### config.mk
export PLATFORM = ihp-sg13g2
export DESIGN_NAME = led_breathe
export DESIGN_NICKNAME = d
export VERILOG_FILES = /design/src/rtl/led_breathe.sv
export SDC_FILE = /design/constraint.sdc
export NUM_CORES = 1
export LEC_CHECK = 0
export BUFFER_PORTS_ARGS = -buffer_cell sg13g2_buf_2
export CELL_PAD_IN_SITES_DETAIL_PLACEMENT = 1
export CELL_PAD_IN_SITES_GLOBAL_PLACEMENT = 1
export CORE_MARGIN = 20
export CORE_UTILIZATION = 50
export CTS_BUF_LIST = sg13g2_buf_16
export DETAILED_ROUTE_END_ITERATION = 16
export PLACE_DENSITY_LB_ADDON = 0.1
export SLEW_MARGIN = 20
export SYNTH_ARGS = -nofsm -noshare
export SYNTH_HDL_FRONTEND = slang
export SYNTH_SLANG_ARGS = --single-unit
### constraint.sdc
create_clock -name clk -period 3 [get_ports clk]
set_input_delay 0.15 -clock clk [delete_from_list [all_inputs] [get_ports clk]]
set_output_delay 0.15 -clock clk [all_outputs]
set_load 0.05 [all_outputs]
### src/rtl/led_breathe.sv
// LED breathing envelope: a triangle brightness ramp with dwell at both extremes, driving a registered PWM LED.
// Optional macro LED_BREATHE_GAMMA_EN squares the compare value for perceptually even dimming.
module led_breathe #(
    parameter int PWM_W      = 8,
    parameter int STEP       = 4,
    parameter int HOLD_TICKS = 16
) (
    input  logic             clk,
    input  logic             rst,
    input  logic             tick,
    input  logic             en,
    output logic             WF_LED,
    output logic [PWM_W-1:0] level,
    output logic [1:0]       state
);

    localparam int HW = (HOLD_TICKS > 1) ? $clog2(HOLD_TICKS) : 1;

    localparam logic [1:0] ST_UP      = 2'd0;
    localparam logic [1:0] ST_HOLD_HI = 2'd1;
    localparam logic [1:0] ST_DOWN    = 2'd2;
    localparam logic [1:0] ST_HOLD_LO = 2'd3;

    localparam logic [PWM_W-1:0] MAX       = {PWM_W{1'b1}};
    localparam logic [PWM_W-1:0] STEP_V    = PWM_W'(STEP);
    localparam logic [HW-1:0]    HOLD_LAST = HW'(HOLD_TICKS - 1);

    logic [PWM_W-1:0] pwm_cnt;
    logic [PWM_W-1:0] cmp;
    logic [HW-1:0]    hold_cnt;
    logic [PWM_W:0]   up_sum;
    logic             advance;

    assign advance = tick & en;
    // One extra bit so the ramp top is detected without wrapping back to a dim level.
    assign up_sum  = {1'b0, level} + {1'b0, STEP_V};

`ifdef LED_BREATHE_GAMMA_EN
    logic [2*PWM_W-1:0] level_sq;
    assign level_sq = level * level;
    assign cmp      = level_sq[2*PWM_W-1:PWM_W];
`else
    assign cmp = level;
`endif

    always_ff @(posedge clk) begin
        if (rst) begin
            pwm_cnt <= '0;
        end else begin
            pwm_cnt <= pwm_cnt + 1'b1;
        end
    end

    always_ff @(posedge clk) begin
        if (rst) begin
            WF_LED <= 1'b0;
        end else begin
            WF_LED <= en && (cmp > pwm_cnt);
        end
    end

    // Envelope only moves on a qualified tick; everything else freezes it in place.
    always_ff @(posedge clk) begin
        if (rst) begin
            level    <= '0;
            state    <= ST_HOLD_LO;
            hold_cnt <= '0;
        end else if (advance) begin
            case (state)
                ST_UP: begin
                    if (up_sum >= {1'b0, MAX}) begin
                        level    <= MAX;
                        state    <= ST_HOLD_HI;
                        hold_cnt <= '0;
                    end else begin
                        level <= up_sum[PWM_W-1:0];
                    end
                end
                ST_HOLD_HI: begin
                    if (hold_cnt == HOLD_LAST) begin
                        state    <= ST_DOWN;
                        hold_cnt <= '0;
                    end else begin
                        hold_cnt <= hold_cnt + 1'b1;
                    end
                end
                ST_DOWN: begin
                    if (level <= STEP_V) begin
                        level    <= '0;
                        state    <= ST_HOLD_LO;
                        hold_cnt <= '0;
                    end else begin
                        level <= level - STEP_V;
                    end
                end
                default: begin
                    if (hold_cnt == HOLD_LAST) begin
                        state    <= ST_UP;
                        hold_cnt <= '0;
                    end else begin
                        hold_cnt <= hold_cnt + 1'b1;
                    end
                end
            endcase
        end
    end

endmodule

==> results.md, run 1 <==
- Total of cells resized after clock tree synthesis: 0
- Area Growth Syn to Fin: 18.7%
- Area share of and/or/nand/nor cells after synthesis: 25.8%
- Worst skew pair latency: 130 ps
- Placed insts: 198
- FP Rows: 17
- Final wirelength: 4870 um
- Yosys top cell area share: 43.7%
- Design Area, Final: 2930 sq um
- Starting Density: 55.1%
- Power Dens Cells: 258 nW/um^2
- Post-Synthesis Cell Area: 2470 sq um
- Initial antenna violation count: 0
- Xor and xnor fraction of the mapped netlist area: 5.30%
- Slew Viols, Final: 0
- Max-fanout violation count: 0
- Number of library cell types mapped by synthesis: 28
- Cells after synthesis: 161
- Final Cycle Share: 47.8%
- Most frequent cells in the layout: 22 x dfrbpq_1, 22 x tiehi, 17 x nor2_1
- Seq/Total Area, Yosys: 43.7%
- Number of DRC markers in iteration 0: 64
- Chip height: 110 um
- CTS Root Cell: buf_16
- WL/cell: 23.8 um
- Setup violators final: 0
- Setup crit start kind: flop
- Grt ovf: 0
- Critical path class: reg -> reg
- Syn avg cell area: 15.3 sq um
- CP Data Required Time: 3010 ps
- Worst Slack Setup Final: 1570 ps
- Critical path depth in cells: 5
- Metal3 wire len: 2090 um
- First-pass GRT wire length: 7790 um
- Reg2reg setup slack: 1570 ps
- Area leader, netlist: dfrbpq_1
- Total clock sinks: 22
- Tmin final: 1430 ps
- Clk_skew: 1.53 ps
- Peak supply drop: 0.00352 V
- Pleak: 87.2 nW
- Worst path buffer plus inverter count: 0
- CTS buffer count: 5
- Placer Congestion: 0.476
- Vias: 1252
- Die Footprint: 12100 sq um
- Fin. Hold Viols: 0
- Overall routing resource usage: 5.64%
- Worst r2r dst: hold_cnt[1]
- Net count, final: 209
- Metal2 Routed Length: 2650 um
- Final ANT Viol Nets: 0
- TritonRoute pass-1 iters: 4
- Slowest-stage cell, CP: a221oi_1
- Origin of the worst min-delay path: rst
- Worst slew pin tran: 412 ps
- Diodes inserted: 0
- Top Family by Delay on Critical Path: compound AO/OA/AOI/OAI gates
- Multiplexer area fraction after synthesis: 1.62%
- Critical path's largest stage delay: 430 ps
- # DRC: 0
- Non-Filler Instances: 205
- CTS tree: built
- Die X: 110 um
- I/O Pins: 15
- Hpwl dp: 3720 um
- Max FO, Critical Path: 8
- R2r worst-path depth: 5
- RSZ-0062 raised after global routing: no
- Min-Delay Path Class: in -> reg
- CP endpoint: hold_cnt[1]
- R2R Path Start: level[7]
- TNS Setup: 0 ps
- Clock transition at the registers of the reported paths: 20 ps
- Max-slew headroom: 83.6%
- # hold bufs at CTS: 0
- Pre-CTS setup slack: 1600 ps
- MaxCap Viol Count: 0
- Post-synthesis compound-gate area fraction: 16.0%
- Status: finished clean
- Crit path capture type: flop
- Proportion of layout cells with a drive suffix above 1: 11.7%
- Hold depth: 2
- Largest cells by area after synthesis: dfrbpq_1 44%, nand3_1 5.2%, o21ai_1 5.2%
- CP cell instances: nor3_2 -> nand3_1 -> a221oi_1 -> a21o_1 -> a21oi_1
- H-tree depth: 2
- Via density: 6.11
- Fmax: 697 MHz
- Core ar.: 4470 sq um
- Detail Route Metal4 WL: 125 um
- Critical path arrival: 1440 ps
- Main combinational cell family by area after synthesis: simple AND/OR/NAND/NOR gates
- Yosys warning total: 1
- Largest net degree at the start of global routing: 9
- Tap cells: 0
- Seq cells post-synth: 22
- Placement-stage cell area: 2690 sq um
- Worst Setup SP: level[7]
- Setup Buffers After CTS: 0
- Port buffer count: 14
- CTS Buffer Depth: 2
- Vias in the first global route: 1292
## per-layer routing
layer	up-vias	GRT usage (%)	part of all wire [%]
Metal1	642	-	-
Metal2	584	14.7	54
Metal5	-	0	0
Metal4	0	0	2.6
Metal3	26	8.65	43
## where the power goes
part | internal [mW] | switching (mW)
sequential | 0.399 | 0.00349
combinational | 0.00620 | 0.0113
clock | 0.244 | 0.0895
## worst min-delay path by stage
stage                        to
global route        hold_cnt[0]
finish              hold_cnt[0]
global placement    hold_cnt[0]
CTS                 hold_cnt[0]
detailed placement  hold_cnt[0]
floorplan                WF_LED
## layout make-up
type                            instances  area, sq um
Sequential cell                        22         1080
Fill cell                             310         1550
Timing Repair Buffer                   23          192
Inverter                               11         59.9
Tie cell                               22          160
Clock buffer                            5          227
Clock inverter                          2         10.9
Multi-Input combinational cell        120         1200
## registers in the layout (all words and copies together), names as in the netlist
signal,cells
pwm_cnt,8
level,7
hold_cnt,4
state,2
WF_LED,1
## synthesized netlist by cell type
library cell and n:
nand4_1 1, and4_1 1, tiehi 1, buf_1 4
mux2_2 2, and2_1 2, nand2b_1 11, buf_8 2
or2_1 2, and3_1 3, and4_2 1, inv_1 11
a221oi_1 8, a21oi_1 10, o21ai_1 14, dfrbpq_1 22
a22oi_1 2, nand2_1 14, a21o_1 3, nand3_1 14
buf_16 1, xor2_1 5, nor3_2 1, nor3_1 3
xnor2_1 4, nor2b_2 1, nor4_1 1, nor2_1 17
## through the flow
| stage | util, % | hold slack (ps) | total power, mW |
|---|---|---|---|
| 2_1_floorplan | - | 240 | 0.416 |
| 3_3_place_gp | 60.1 | 297 | 0.421 |
| 6_report | 65.4 | 158 | 0.754 |
| 5_1_grt | 65.4 | 166 | 0.773 |
| 3_5_place_dp | 60.1 | 297 | 0.422 |
| 4_1_cts | 65.4 | 156 | 0.759 |
## cell families (layout without fill, tap and decap cells)
logic type | Yosys count | in the layout
simple gates | 72 | 72
compound gates | 37 | 37
flops | 22 | 22
buf+inv | 18 | 41
xor+xnor | 9 | 9
mux | 2 | 2
other cells | 1 | 22
Power figures use the tool's default switching activity.
==> run 2: changes to the inputs <==
Settings changed: ABC_AREA from default to 1, CORE_UTILIZATION 50 to 41.
Clock period 3 ns to 1.3 ns, I/O delays scaled along.
==> run 2 against run 1 <==
  * Setup slack got worse by 1400 ps
  * Hold slack lost 56 ps
  * Via count is 3.6% higher
  * Largest cell class unchanged
  * Clock power grew 130%
  * Clock skew shrank 1.1 ps
  * Sequential share of layout area decreased by 1.3 points
  * Non-clock buffer count increased by 1
  * Die area increased by 15%
  * Highest routed layer unchanged
  * Register-to-register slack got worse by 1400 ps
==> results.md, run 2 <==
- Slew Viols, Final: 0 (unchanged)
- Vias: 1297 (was 1252)
- TritonRoute pass-1 iters: 4 (unchanged)
- Max FO, Critical Path: 7 (was 8)
- Overall power: 1.75 mW (was 754 uW)
- Final wirelength: 5320 um (was 4870 um)
- H-tree depth: 2 (unchanged)
- Commonest non-fill, non-tap cell in the layout: nand2_1
- Chip height: 118 um (was 110 um)
- I/O Pins: 15 (unchanged)
- Core ar.: 5580 sq um (was 4470 sq um)
- CP Data Required Time: 1300 ps (was 3010 ps)
- Pre-CTS setup slack: 67.5 ps (was 1600 ps)
- Post-Synthesis Cell Area: 2490 sq um (was 2470 sq um)
- Vias in the first global route: 1404 (was 1292)
- Max-fanout violation count: 0 (unchanged)
- CTS Root Cell: buf_16 (unchanged)
- Combinational share of power: 2.3% (about the same)
- MaxCap Viol Count: 0 (unchanged)
- Top-count cell post-synth: nand2_1 (was dfrbpq_1)
- # DRC: 0 (unchanged)
- Starting Density: 44.6% (was 55.1%)
- Clk_skew: 0.468 ps (was 1.53 ps)
- CTS Buffer Depth: 2 (unchanged)
- Largest net degree at the start of global routing: 9 (unchanged)
- Seq cells post-synth: 22 (unchanged)
- Reg2reg setup slack: 120 ps (was 1570 ps)
- Fin. Hold Viols: 0 (unchanged)
- Switching Share: 14.3% (was 13.8%)
- Min-Delay Path Class: in -> reg (unchanged)
- TNS Setup: 0 ps (unchanged)
- Setup violators final: 0 (unchanged)
- Max-slew headroom: 88.3% (was 83.6%)
- FP Rows: 19 (was 17)
- Total clock sinks: 22 (unchanged)
- Sequential fraction of design power: 52.9% (was 53.4%)
- Proportion of layout cells with a drive suffix above 1: 18.1% (was 11.7%)
- Overall routing resource usage: 5.50% (was 5.64%)
- Final ANT Viol Nets: 0 (unchanged)
- Setup Buffers After CTS: 0 (unchanged)
- Largest registers: pwm_cnt (8), level (7), hold_cnt (4) (unchanged)
- Sw Pwr: 250 uW (was 104 uW)
- Final Cycle Share: 90.9% (was 47.8%)
- Critical path arrival: 1190 ps (was 1440 ps)
- Via density: 5.47 (was 6.11)
- WL/cell: 22.4 um (was 23.8 um)
- Initial antenna violation count: 0 (unchanged)
- Critical path class: reg -> reg (unchanged)
- Most frequent cells in the layout: 31 x nand2_1, 23 x nor2_1, 22 x tiehi, 22 x inv_1, 19 x dfrbpq_1 (was 22 x dfrbpq_1, 22 x tiehi, 17 x nor2_1)
- Worst Slack Setup Final: 118 ps (was 1570 ps)
- Hpwl dp: 4120 um (was 3720 um)
- Port buffer count: 14 (unchanged)
- Power Dens Cells: 573 nW/um^2 (was 258 nW/um^2)
- Tap cells: 0 (unchanged)
- Die X: 118 um (was 110 um)
- CP cell instances: nand2_2 -> nor2_2 -> nand3_1 -> inv_1 -> nand2_2 -> nand2b_1 -> nand3_1 -> nand2_2 -> nor2b_1 -> nor2_1 (was nor3_2 -> nand3_1 -> a221oi_1 -> a21o_1 -> a21oi_1)
- Largest cells by area after synthesis: dfrbpq_1 43%, nand2_1 9.3%, nor2_1 7.3% (was dfrbpq_1 44%, nand3_1 5.2%, o21ai_1 5.2%)
- Setup crit start kind: flop (unchanged)
- Peak supply drop: 0.00513 V (was 0.00352 V)
- Cells after synthesis: 189 (was 161)
- Number of DRC markers in iteration 0: 90 (was 64)
- Internal power: 1.50 mW (was 650 uW)
- Pleak: 149 nW (was 87.2 nW)
- Yosys warning total: 1 (unchanged)
- Final core occ: 54.6% (was 65.4%)
- Area Growth Syn to Fin: 22.4% (was 18.7%)
- Yosys top cell area share: 43.3% (was 43.7%)
- Clock transition at the registers of the reported paths: 20 ps (about the same)
- Worst slew pin tran: 294 ps (was 412 ps)
- Top FF cell, synth: dfrbpq_1 (unchanged)
- Part of the power in the clock network: 44.8% (was 44.3%)
- Number of library cell types mapped by synthesis: 24 (was 28)
- RSZ-0062 raised after global routing: no (unchanged)
- Worst path buffer plus inverter count: 1 (was 0)
- Net count, final: 241 (was 209)
- Worst hold slack: 101 ps (was 158 ps)
- CTS tree: built (unchanged)
- Status: finished clean (unchanged)
- Crit path capture type: flop (unchanged)
- Top Family by Delay on Critical Path: simple AND/OR/NAND/NOR gates (was compound AO/OA/AOI/OAI gates)
- CTS buffer count: 5 (unchanged)
- Area leader, netlist: dfrbpq_1 (unchanged)
- First-pass GRT wire length: 8610 um (was 7790 um)
- Worst skew pair latency: 130 ps (about the same)
- Most flops, register: pwm_cnt (unchanged)
- Diodes inserted: 0 (unchanged)
- Die Footprint: 13900 sq um (was 12100 sq um)
- Tmin final: 1180 ps (was 1430 ps)
- Most used cell, CP: nand2_2
- Post-synth top cells: 32 x nand2_1, 25 x nor2_1, 22 x dfrbpq_1, 20 x inv_1, 15 x nand3_1 (was 22 x dfrbpq_1, 17 x nor2_1, 14 x nand2_1, 14 x nand3_1, 14 x o21ai_1)
- Max reg flops: 8 (unchanged)
- Critical path's largest stage delay: 220 ps (was 430 ps)
- Seq/Total Area, Yosys: 43.3% (was 43.7%)
- Placer Congestion: 0.485 (was 0.476)
- Syn avg cell area: 13.2 sq um (was 15.3 sq um)
- Fmax: 846 MHz (was 697 MHz)
- Grt ovf: 0 (unchanged)
- Slowest-stage cell, CP: dfrbpq_2 (was a221oi_1)
-- run 2: cell types whose count changed after synthesis, sizes merged, moves of 7 or more --
| cell | previous run | this run |
|---|---|---|
| inv | 11 | 23 |
| a221oi | 8 | 1 |
| nand2b | 11 | 3 |
| nor2b | 1 | 10 |
| nor2 | 17 | 28 |
| nand2 | 14 | 40 |
-- run 2: stage by stage --
step / area (sq um) / cells
after CTS: 3030 / 237
after detailed placement: 2790 / 230
after global routing: 3050 / 237
final: 3050 / 237
after floorplan: 2640 / 210
after global placement: 2790 / 230
-- run 2: kinds of logic (layout without fill, tap and decap cells) --
kind of cell / count (synthesis) / count (layout) / share of synthesized area [%]
AOI/OAI and AO/OA: 28 / 28 / 10.6
xor gates and xnor gates: 2 / 2 / 1.17
other: 1 / 22 / 0.291
buffers and inverters: 27 / 54 / 7.50
DFF: 22 / 22 / 43.3
and+or+nand+nor: 109 / 109 / 37.1
-- run 2: power groups by stage --
stage / clock network (mW) / logic [mW] / registers, mW
after floorplan: 0 / 0.0298 / 0.930
after global placement: 0 / 0.0379 / 0.930
after detailed placement: 0 / 0.0383 / 0.931
after CTS: 0.797 / 0.0392 / 0.924
after global routing: 0.816 / 0.0466 / 0.925
final: 0.782 / 0.0404 / 0.925
-- run 2: layout make-up --
type	instances	area, sq um
tie	22	160
multi-input combinational	139	1230
sequential	22	1080
clock inverter	2	10.9
timing repair buffer	24	200
inverter	23	138
fill	415	2540
clock buffer	5	227
-- run 2: worst reg2reg max path, stage by stage, from the launching register on --
cell	delay, ps
dfrbpq_2	220
nand2_2	90
nor2_2	80
nand3_1	160
inv_1	70
nand2_2	70
nand2b_1	60
nand3_1	110
nand2_2	80
nor2b_1	40
nor2_1	70
-- run 2: layer usage --
metal   wire length, um  vias to the layer above  GRT usage [%]
Metal1                -                      701              -
Metal2             3040                      575           14.8
Metal3             2140                       21           8.09
Metal4              133                        0              0
Metal5                0                        -              0
-- run 2: worst paths after layout --
kind                    from         end  cells past startpoint
setup / recovery    level[3]    level[6]                     10
hold / removal            en      WF_LED                      3
setup reg to reg    level[3]    level[6]                     10
hold reg to reg   pwm_cnt[0]  pwm_cnt[0]                      1
-- run 2: what timing repair did --
| item | CTS | global route |
|---|---|---|
| hold buffers | 0 | 0 |
| gates resized for setup | 0 | 7 |
| setup endpoints to repair | 0 | 10 |
==> run 3: changes to the inputs <==
Settings changed: CORE_ASPECT_RATIO from default to 0.9, CTS_CLUSTER_DIAMETER from default to 150, MAX_ROUTING_LAYER from default to Metal4.
==> run 3 against run 2 <==
  * Combinational power about the same
  * Setup slack lost 7.1 ps
  * Clock-buffer cell count stayed put
  * Hold slack got worse by 17 ps
  * Via count is 6.2% higher
  * Sequential share of layout area shrank 0.77 points
  * Flip-flop and latch count is the same
  * Fmax down 0.60%
  * Clock skew up 2.1 ps
  * Power rose by 0.42%
  * Utilization is 1.5 points higher
  * Critical path depth unchanged
==> results.md, run 3 (same netlist as run 2, synthesis figures left out) <==
- Setup crit start kind: flop (unchanged)
- Reg2reg setup slack: 110 ps (was 120 ps)
- Origin of the worst min-delay path: rst (was en)
- Design Area, Final: 3120 sq um (was 3050 sq um)
- Overall routing resource usage: 7.79% (was 5.50%)
- Max-fanout violation count: 0 (unchanged)
- Commonest non-fill, non-tap cell in the layout: nand2_1 (unchanged)
- WL/cell: 21.8 um (was 22.4 um)
- Combinational share of power: 2.3% (about the same)
- R2R Path Start: level[3] (unchanged)
- CTS buffer count: 5 (unchanged)
- Die X: 122 um (was 118 um)
- Initial antenna violation count: 0 (unchanged)
- Largest registers: pwm_cnt (8), level (7), hold_cnt (4) (unchanged)
- H-tree depth: 2 (unchanged)
- Peak supply drop: 0.00524 V (was 0.00513 V)
- Final Cycle Share: 91.4% (was 90.9%)
- First-pass GRT wire length: 8660 um (was 8610 um)
- Min-Delay Path Class: in -> reg (unchanged)
- Total clock sinks: 22 (unchanged)
- Tap cells: 0 (unchanged)
- Clk_skew: 2.53 ps (was 0.468 ps)
- Vias: 1377 (was 1297)
- Power Dens Cells: 563 nW/um^2 (was 573 nW/um^2)
- Final ANT Viol Nets: 0 (unchanged)
- Placement-stage cell area: 2790 sq um (unchanged)
- FP Rows: 18 (was 19)
- Most frequent cells in the layout: 32 x nand2_1, 23 x nor2_1, 22 x tiehi, 22 x inv_1, 19 x dfrbpq_1 (was 31 x nand2_1, 23 x nor2_1, 22 x tiehi, 22 x inv_1, 19 x dfrbpq_1)
- CP Data Required Time: 1310 ps (was 1300 ps)
- Starting Density: 44.9% (was 44.6%)
- Setup violators final: 0 (unchanged)
- Switching Share: 14.7% (was 14.3%)
- Port buffer count: 14 (unchanged)
- CTS Buffer Depth: 2 (unchanged)
- Fillers: 441 (was 415)
- CTS tree: built (unchanged)
- Clock transition at the registers of the reported paths: 20 ps (about the same)
- # hold bufs at CTS: 0 (unchanged)
- CTS Root Cell: buf_16 (unchanged)
- Fin. Hold Viols: 0 (unchanged)
- Proportion of layout cells with a drive suffix above 1: 17.9% (was 18.1%)
- Net count, final: 250 (was 241)
- Final wirelength: 5370 um (was 5320 um)
- GR peak layer: Metal2 (unchanged)
- Max-slew headroom: 88.5% (was 88.3%)
- Critical path class: reg -> reg (unchanged)
- Internal power: 1.50 mW (about the same)
- Grt ovf: 0 (unchanged)
- Most flops, register: pwm_cnt (unchanged)
- Worst Setup SP: level[3] (unchanged)
- Grt Metal4 use: 0.173% (was 0%)
- Hpwl dp: 4230 um (was 4120 um)
- Diodes inserted: 0 (unchanged)
- Chip height: 114 um (was 118 um)
- Non-Filler Instances: 246 (was 237)
- Sequential fraction of design power: 52.7% (was 52.9%)
- Tmin final: 1190 ps (was 1180 ps)
- MaxCap Viol Count: 0 (unchanged)
- Crit path capture type: flop (unchanged)
- Slew Viols, Final: 0 (unchanged)
- Worst slew pin tran: 288 ps (was 294 ps)
- Max FO, Critical Path: 7 (unchanged)
- RSZ-0062 raised after global routing: yes (was no)
- Placed insts: 230 (unchanged)
- Area Growth Syn to Fin: 25.1% (was 22.4%)
- Sw Pwr: 257 uW (was 250 uW)
- Status: finished clean (unchanged)
- Pleak: 134 nW (was 149 nW)
- Metal3 Usage GRT: 8.23% (was 8.09%)
- Max reg flops: 8 (unchanged)
- Core ar.: 5550 sq um (was 5580 sq um)
- Placer Congestion: 0.578 (was 0.485)
- I/O Pins: 15 (unchanged)
- Worst skew pair latency: 130 ps (about the same)
- Critical path arrival: 1200 ps (was 1190 ps)
- Part of the power in the clock network: 45.0% (was 44.8%)
- Largest net degree at the start of global routing: 9 (unchanged)
- # DRC: 0 (unchanged)
- Die Footprint: 13900 sq um (about the same)
- R2r worst-path depth: 10 (unchanged)
- Number of DRC markers in iteration 0: 101 (was 90)
- GRT Metal2 Usage: 14.8% (about the same)
- TritonRoute pass-1 iters: 4 (unchanged)
- Via density: 5.60 (was 5.47)
- Fmax: 841 MHz (was 846 MHz)
- Vias in the first global route: 1407 (was 1404)
- Hold depth: 2 (was 3)
## run 3: cell count changes in the layout (fill, tap and decap cells not counted), sizes merged
cell | previous run | this run
buf | 29 | 38
## run 3: path summary, 6_finish.rpt
| kind | endpoint |
|---|---|
| hold / removal | level[0] |
| setup / recovery | hold_cnt[2] |
| setup reg to reg | hold_cnt[2] |
| hold reg to reg | pwm_cnt[0] |
## run 3: critical path, cell delays in order, from the launching register on
cell,delay [ps]
dfrbpq_2,220
buf_1,100
nand3_1,130
nand2_1,80
nand2_2,70
nor2b_2,60
nand2_1,50
nand3_1,80
buf_2,110
nand3_1,80
a21oi_1,90
## run 3: final cells by class
cell class                 instances  area [sq um]  area share [%]
clock buffer                       5           227            7.28
timing repair buffer              33           274            8.79
sequential                        22          1080            34.8
inverter                          23           134            4.31
tie                               22           160            5.13
multi-input combinational        139          1230            39.4
clock inverter                     2          10.9           0.349
## run 3: repair_timing
action | 4_1_cts | 5_1_grt
setup buffers | 1 | 8
gates resized for setup | 0 | 5
endpoints found under the setup margin | 4 | 10
pin swaps | 0 | 2
endpoints found under the hold margin | 0 | 0
## run 3: per-stage QoR
step	hold WS, ps	power (mW)	TNS (ps)	setup slack, ps	utilization [%]
global route	90.0	1.80	-11.3	-7.59	56.1
finish	84.3	1.75	0	111	56.1
detailed placement	229	0.970	-10.0	-5.33	50.3
global placement	225	0.969	0	122	50.3
floorplan	154	0.959	0	64.2	-
CTS	81.7	1.77	0	24.4	54.8
## run 3: power by group through the flow
stage                     combinational [mW]  clock, mW  sequential [mW]
final                                 0.0401      0.790            0.925
after detailed placement              0.0388          0            0.931
after CTS                             0.0390      0.806            0.924
after global routing                  0.0462      0.831            0.925
after floorplan                       0.0298          0            0.930
after global placement                0.0382          0            0.930
## run 3: layer usage
| layer | part of all wire [%] | wire length [um] |
|---|---|---|
| Metal3 | 41 | 2200 |
| Metal4 | 2.9 | 157 |
| Metal2 | 56 | 3010 |
| Metal5 | 0 | 0 |
